**src/rtl/fir_pkg.sv**
```systemverilog
// Shared constants and types for the symmetric broadcast FIR and its coefficient sequencer.
package fir_pkg;

    localparam int NUM_TAPS    = 86;
    localparam int FILTER_SIZE = 2 * NUM_TAPS;
    localparam int FILL        = FILTER_SIZE + 1;
    localparam int COEFF_W     = 16;

    typedef enum logic {RUN, SWAP} state_t;

    typedef logic signed [COEFF_W-1:0] coeff_t;

    // Accepted samples needed before the filter window holds only real data.
    function automatic int fill_count(input int taps);
        return 2 * taps + 1;
    endfunction

endpackage

```
**src/rtl/fir_coeff_bank.sv**
```systemverilog
// Double-buffered coefficient store: writes land in the shadow bank, the active bank drives the bus.
module fir_coeff_bank #(
    parameter int NUM_TAPS = 86,
    parameter int COEFF_W  = 16,
    parameter int AW       = $clog2(NUM_TAPS)
) (
    input  logic                        clk,
    input  logic                        reset,
    input  logic                        we,
    input  logic [AW-1:0]               addr,
    input  logic signed [COEFF_W-1:0]   data,
    input  logic                        bank_sel,
    output logic [NUM_TAPS*COEFF_W-1:0] coeff_bus
);

    logic signed [COEFF_W-1:0] bank0 [NUM_TAPS];
    logic signed [COEFF_W-1:0] bank1 [NUM_TAPS];
    logic                      we0;
    logic                      we1;

    // bank_sel names the active bank, so writes steer to the other one.
    assign we0 = we & bank_sel;
    assign we1 = we & ~bank_sel;

    always_ff @(posedge clk) begin
        if (reset) begin
            for (int i = 0; i < NUM_TAPS; i++) begin
                bank0[i] <= '0;
                bank1[i] <= '0;
            end
        end else begin
            if (we0) bank0[addr] <= data;
            if (we1) bank1[addr] <= data;
        end
    end

    always_comb begin
        coeff_bus = '0;
        for (int i = 0; i < NUM_TAPS; i++) begin
            coeff_bus[i*COEFF_W +: COEFF_W] = bank_sel ? bank1[i] : bank0[i];
        end
    end

endmodule

```
**src/rtl/fir_coeff_sequencer.sv**
```systemverilog
// Sequences the symmetric FIR: gates samples into the filter, loads coefficients
// into a shadow bank and commits them with a one-cycle swap that can flush the filter.
module fir_coeff_sequencer #(
    parameter int NUM_TAPS      = fir_pkg::NUM_TAPS,
    parameter int COEFF_W       = fir_pkg::COEFF_W,
    parameter int DATA_W        = 16,
    parameter bit CLEAR_ON_SWAP = 1'b1
) (
    input  logic                          clk,
    input  logic                          reset,
    input  logic                          in_valid,
    input  logic signed [DATA_W-1:0]      in_data,
    output logic                          in_ready,
    input  logic                          cfg_valid,
    input  logic [$clog2(NUM_TAPS)-1:0]   cfg_addr,
    input  logic signed [COEFF_W-1:0]     cfg_data,
    input  logic                          cfg_last,
    output logic                          cfg_ready,
    output logic                          filt_en,
    output logic signed [DATA_W-1:0]      filt_data,
    output logic                          filt_reset,
    output logic [NUM_TAPS*COEFF_W-1:0]   coeff_bus,
    output logic                          out_valid,
    output logic                          active_bank,
    output logic                          cfg_err
);
    import fir_pkg::*;

    localparam int AW     = $clog2(NUM_TAPS);
    localparam int FILL_N = fill_count(NUM_TAPS);
    localparam int CNT_W  = $clog2(FILL_N + 1);

    state_t           state;
    state_t           state_next;
    logic             swap_pending;
    logic             cfg_fire;
    logic             addr_ok;
    logic             fill_clear;
    logic [CNT_W-1:0] fill_cnt;
    logic [CNT_W-1:0] fill_inc;
    logic [CNT_W-1:0] fill_next;

    function automatic logic [CNT_W-1:0] fill_sat_inc(input logic [CNT_W-1:0] c);
        if (c >= CNT_W'(FILL_N)) return CNT_W'(FILL_N);
        return c + CNT_W'(1);
    endfunction

    assign cfg_ready = ~swap_pending & (state == RUN) & ~reset;
    assign cfg_fire  = cfg_valid & cfg_ready;
    assign addr_ok   = (32'(cfg_addr) < NUM_TAPS);
    assign filt_en   = in_valid & in_ready;
    assign filt_data = in_data;

    fir_coeff_bank #(
        .NUM_TAPS (NUM_TAPS),
        .COEFF_W  (COEFF_W),
        .AW       (AW)
    ) u_bank (
        .clk       (clk),
        .reset     (reset),
        .we        (cfg_fire & addr_ok),
        .addr      (cfg_addr),
        .data      (cfg_data),
        .bank_sel  (active_bank),
        .coeff_bus (coeff_bus)
    );

    // The swap starts the cycle after cfg_last is accepted, so the request is
    // taken straight from the handshake as well as from the pending flag.
    always_comb begin
        state_next = state;
        in_ready   = 1'b0;
        filt_reset = reset;
        fill_clear = 1'b0;
        unique case (state)
            RUN: begin
                in_ready = ~reset;
                if (swap_pending | (cfg_fire & cfg_last)) state_next = SWAP;
            end
            SWAP: begin
                state_next = RUN;
                filt_reset = reset | CLEAR_ON_SWAP;
                fill_clear = CLEAR_ON_SWAP;
            end
            default: state_next = RUN;
        endcase
    end

    always_comb begin
        fill_inc  = fill_sat_inc(fill_cnt);
        fill_next = fill_cnt;
        if (fill_clear)   fill_next = '0;
        else if (filt_en) fill_next = fill_inc;
    end

    always_ff @(posedge clk) begin
        if (reset) begin
            state        <= RUN;
            swap_pending <= 1'b0;
            active_bank  <= 1'b0;
            cfg_err      <= 1'b0;
            fill_cnt     <= '0;
            out_valid    <= 1'b0;
        end else begin
            state <= state_next;
            if (state == SWAP) begin
                swap_pending <= 1'b0;
                active_bank  <= ~active_bank;
            end else if (cfg_fire & cfg_last) begin
                swap_pending <= 1'b1;
            end
            if (cfg_fire & ~addr_ok) cfg_err <= 1'b1;
            fill_cnt  <= fill_next;
            out_valid <= filt_en & (fill_inc >= CNT_W'(FILL_N));
        end
    end

endmodule
```
**config.mk**
```make
export PLATFORM = asap7
export DESIGN_NAME = fir_coeff_sequencer
export DESIGN_NICKNAME = d
export VERILOG_FILES = /design/src/rtl/fir_pkg.sv /design/src/rtl/fir_coeff_bank.sv /design/src/rtl/fir_coeff_sequencer.sv
export SDC_FILE = /design/constraint.sdc
export NUM_CORES = 2
export LEC_CHECK = 0
export BUFFER_PORTS_ARGS = -buffer_cell BUFx2_ASAP7_75t_R
export CAP_MARGIN = 10
export CORE_MARGIN = 1.2
export CORE_UTILIZATION = 50
export CORNER = TC
export DETAILED_ROUTE_END_ITERATION = 8
export PLACE_DENSITY = 0.79
export SKIP_LAST_GASP = 1
export SYNTH_ARGS = -nofsm -noshare
export SYNTH_HDL_FRONTEND = slang
export SYNTH_HIERARCHICAL = 1
export SYNTH_MINIMUM_KEEP_SIZE = 0
export SYNTH_SLANG_ARGS = --single-unit
```
**constraint.sdc**
```tcl
# times in ps, capacitances in fF
create_clock -name clk -period 381 [get_ports clk]
set_input_delay 76.2 -clock clk [delete_from_list [all_inputs] [get_ports clk]]
set_output_delay 76.2 -clock clk [all_outputs]
set_load 2 [all_outputs]
```
== Word-level counts from Yosys, hierarchy flattened ==
Memory sizes are Yosys's and may differ from the RTL's.
Cells that the tools add are included.

* Memories: 2
* RAM bits: 2752
* Register bits: 13
* Output and inout port bits: 1399
* Bits of input ports: 44

{| class="wikitable"
|+ Memories
! memory !! words !! bits a word !! read ports !! clocked after Yosys merged registers in !! wr ports !! RTL line !! text
|-
| u_bank.bank0 || 86 || 16 || 86 || 0 || 86 || fir_coeff_bank.sv:16 || <nowiki>logic signed [COEFF_W-1:0] bank0 [NUM_TAPS];</nowiki>
|-
| u_bank.bank1 || 86 || 16 || 86 || 0 || 86 || fir_coeff_bank.sv:17 || <nowiki>logic signed [COEFF_W-1:0] bank1 [NUM_TAPS];</nowiki>
|}

* Muxes and demuxes: 108
* Reductions and logical operators: 4
* Bitwise logic cells: 16
* Add/subtract/negate cells: 1
* $lt $le $gt $ge: 3

{| class="wikitable"
|+ Operator list
! operator !! number
|-
| two-way mux 16 bit || 88
|-
| OR reduction 16 bit || 2
|-
| greater-or-equal comparator 8 bit (second input constant) || 2
|-
| two-way mux 8 bit || 2
|-
| two-way mux 1 bit || 15
|-
| two-way mux 7 bit || 2
|-
| bitwise AND 1 bit || 10
|-
| adder 8 x 1 -> 8 bit (second input constant) || 1
|-
| less-than comparator 7 bit (second input constant) || 1
|-
| NOT 1 bit || 5
|-
| OR reduction 2 bit || 2
|-
| one-hot mux 1 bit (2 select lines) || 1
|-
| bitwise OR 1 bit || 1
|}

== Longest topological paths before layout ==
* Word-level depth: 11
* Gate-level depth with buffers: 11
* Mapped depth without buffers: 8

== Modules after synthesis ==
The synthesis kept the hierarchy.

{| class="wikitable"
|+ Modules (own cells, without submodules)
! module !! area each (um^2) !! times used !! cells an instance !! seq. area each (um^2)
|-
| fir_coeff_bank || 1994.034 || 1 || 15807 || 802.483
|-
| fir_coeff_sequencer || 11.824 || 1 || 98 || 3.791
|}

== Least setup slack after synthesis ==
OpenSTA, ideal clock, no wires.

* Kind: input port to flip-flop
* From: input reset
* To: memory u_bank.bank1[31][15]
* Required time: 362.7 ps
* Arrival: 372.4 ps
* Buffers on the path: 3
* Library setup time: 18.3 ps
* Cell stages on the path: 9
* Path slack: -9.7 ps
* Path through: INVx2 > AND3x1 > AND3x1 > BUFx2 > AND5x2 > BUFx6f > BUFx3 > AND3x1 > AO21x2

{| class="wikitable"
|+ RTL lines
! element !! RTL line !! text
|-
| start: declaration || fir_coeff_sequencer.sv:10 || <nowiki>input logic reset,</nowiki>
|-
| end: declaration || fir_coeff_bank.sv:17 ||
|}

== Worst setup path after layout ==
* From: register active_bank
* To: output coeff_bus[863]

* Cells in the longest elaborated chain, start to end: 1

{| class="wikitable"
|+ Ends and longest elaborated chain
! element !! RTL line !! text
|-
| start: declaration || fir_coeff_sequencer.sv:24 || <nowiki>output logic active_bank,</nowiki>
|-
| start signal: assignment || fir_coeff_sequencer.sv:108 || <nowiki>active_bank <= ~active_bank;</nowiki>
|-
| two-way mux 16 bit || fir_coeff_bank.sv:40 || <nowiki>coeff_bus[i*COEFF_W +: COEFF_W] = bank_sel ? bank1[i] : bank0[i];</nowiki>
|-
| end: declaration || fir_coeff_sequencer.sv:22 || <nowiki>output logic [NUM_TAPS*COEFF_W-1:0] coeff_bus,</nowiki>
|}

No other way between the ends.

==> reports/results.ini <==
[status]
status = finished with violations
violations = slew limit, setup timing

[setup_path]
worstPathArrival_ps = 436
path_class = flip-flop to primary output
worst_ep_required_time_ps = 305
endpoint_kind = primary output
critPathLaunchType = flip-flop
cp_max_fo = 46

[clock_network]
cts_sinks = 2765
clkTransAtPathRegs_ps = 16
cts-htree-levels = 4
clk_path_buf_depth = 4
cts_root_buf = BUFx16f
insertion_delay_ps = 127
cts_buffers = 154
cts_tree = done

[synthesis]
synth-compound-area-share_pct = 20.8
syn_nets = 15949
synth_cell_types = 36
avgSynthCellArea_um2 = 0.126
netlist_area_um2 = 2010
synth-seq-cells = 2765
synth_fa_ha_area_share_pct = 0
synth-simple-area-share_pct = 31.9
synth_comb_area_leader = simple AND/OR/NAND/NOR gates
synth.yosys.warnings = 33
synthCells = 15905
seq_area_frac_synth_pct = 40.2
synth_xor_area_share_pct = 0.0160
ys_async_sr_fraction_pct = 0
synthFlopType = DFFHQNx1

[final_layout]
layout_commonest_cell = DFFHQNx1
num_antenna_cells = 0
finalCoreUtilization_pct = 55.7
final_cell_mix = 2,765 x DFFHQNx1, 2,761 x NOR2x1, 2,074 x AND3x1
fin_area_um2 = 2230
drive_above_1_share_pct = 30.3
layout.nets = 16833
area_growth_pct = 11.0
fin_cells = 17607

[drt]
vias = 155860
vias_per_cell = 8.85
drt_wl_total_um = 64000
wl_per_cell_um = 3.63
ant_nets = 0
drt-pass1-iter-count = 6
drt-initial-drc-count = 3853
drc = 0

[sta]
rsz0062_at_grt = true
fin_crit_sh_pct = 134
setup_viol = 1508
post-route-min-period_ps = 512
skew_ps = 13.2
hold_viol_final = 0
fin_ws_ps = -131
tightest_slew_ps = 442
max_freq_ghz = 1.95
finalSetupTns_ps = -140780
relSlewSlack_pct = -38.2
slew_violations = 235

[floorplanning]
rows = 234
die_h_um = 65.7
core_um2 = 4000
start_util_pct = 50.2
die_w_um = 65.7
pin_count = 1443
die_area_um2 = 4320

[placement]
dpl.cell_count = 17256
port_buffers = 1410
place_congestion = 0.614
place_hpwl_um = 43600
post_dp_cell_area_um2 = 2120

[global_route]
grt_pass1_vias = 132262
grt_max_degree = 136
grt-ovfl-total = 0
track_usage_pct = 16.7
grt_use_m2_pct = 38.8
grt_pass1_wl_um = 88800
use_m4_pct = 7.21
top_usage_layer = M2
grt_util_m3_pct = 32.7

[worst_hold_path]
hold_path.class = input pin to flip-flop

[power]
power_density_nw_per_um2 = 8840
p_leak_nw = 2450
power.total_mw = 19.7
peakVddDrop_v = 0.00545

[job]
cap_violations = 0

[what timing repair did]
item,4_1_cts,5_1_grt
hold buffers,21,0
endpoints found under the setup margin,1419,2015
setup buffers,16,15
pin swaps,4,6
gates cloned,13,15
endpoints found under the hold margin,44,0
resized for setup,62,85
[critical path, stage by stage, from the launching register on]
cell and delay, ps:
DFFHQNx1 64, INVx4 16, BUFx6f 23, INVx8 14, BUFx6f 29, BUFx12f 30, AOI21x1 36, BUFx2 33
[area by class of cell]
class / instances / area (um2)
well taps: 704 / 20.5
flip-flops and latches: 2765 / 806
clock buffers: 241 / 80.7
multi-input cells: 11285 / 1060
inverters: 20 / 1.15
clock inverters: 29 / 5.64
repair buffers: 2563 / 254
fillers: 19092 / 1770
[metrics by stage]
step | setup WS [ps] | hold WS [ps]
2_1_floorplan | 5.87 | 57.6
3_3_place_gp | -78.5 | 66.5
3_5_place_dp | -77.9 | 67.5
4_1_cts | -133 | 0.389
5_1_grt | -142 | 12.8
6_report | -131 | 26.3
[cells by family (layout without fill, tap and decap cells)]
logic type / count (synthesis) / after routing
xor+xnor: 2 / 2
flops: 2765 / 2765
buf+inv: 1855 / 2853
simple gates: 7131 / 7131
compound gates: 4152 / 4152
[power breakdown]
part	internal, mW	switching (mW)
combinational	1.15	1.91
sequential	8.61	0.00412
clock	4.75	3.25
[sequential cells by signal, summed over array words and instances, names as in the netlist]
signal        count
u_bank/bank0   1376
fill_cnt          8
u_bank/bank1   1376
cfg_err           1
out_valid         1
state             1
swap_pending      1
active_bank       1
[cell usage after synthesis (49+ instances only)]
library cell / count / area, um2
AND4x1: 701 / 71.5
BUFx3: 254 / 22.2
BUFx2: 1499 / 109
AOI21x1: 1379 / 161
OR3x1: 49 / 4.29
AO21x2: 829 / 84.6
BUFx4f: 49 / 5.72
AND3x1: 2074 / 181
AND2x2: 1385 / 121
DFFHQNx1: 2765 / 806
AO21x1: 1931 / 169
NAND2x2: 54 / 7.87
NOR2x1: 2761 / 242
NAND2x1: 82 / 7.17
[metal layers]
layer	part of all wire, %	wire [um]
M2	33	21200
M3	47	29900
M4	17	10800
M5	3.0	1950
M6	0.098	63
M7	0.027	17
[final timing paths]
path | startpoint | cells after the start | slack [ps] | endpoint
worst max-delay path | active_bank$_SDFFE_PP0P_ | 7 | -131 | coeff_bus[863]
worst min-delay path | reset | 5 | 26 | active_bank$_SDFFE_PP0P_
worst max register to register | swap_pending$_SDFFE_PP0P_ | 10 | -11 | u_bank/bank1[16][7]$_SDFFCE_PN0P_
worst min register to register | fill_cnt[7]$_SDFFE_PP0P_ | 1 | 68 | fill_cnt[7]$_SDFFE_PP0P_
(Power assumes the default switching activity.)
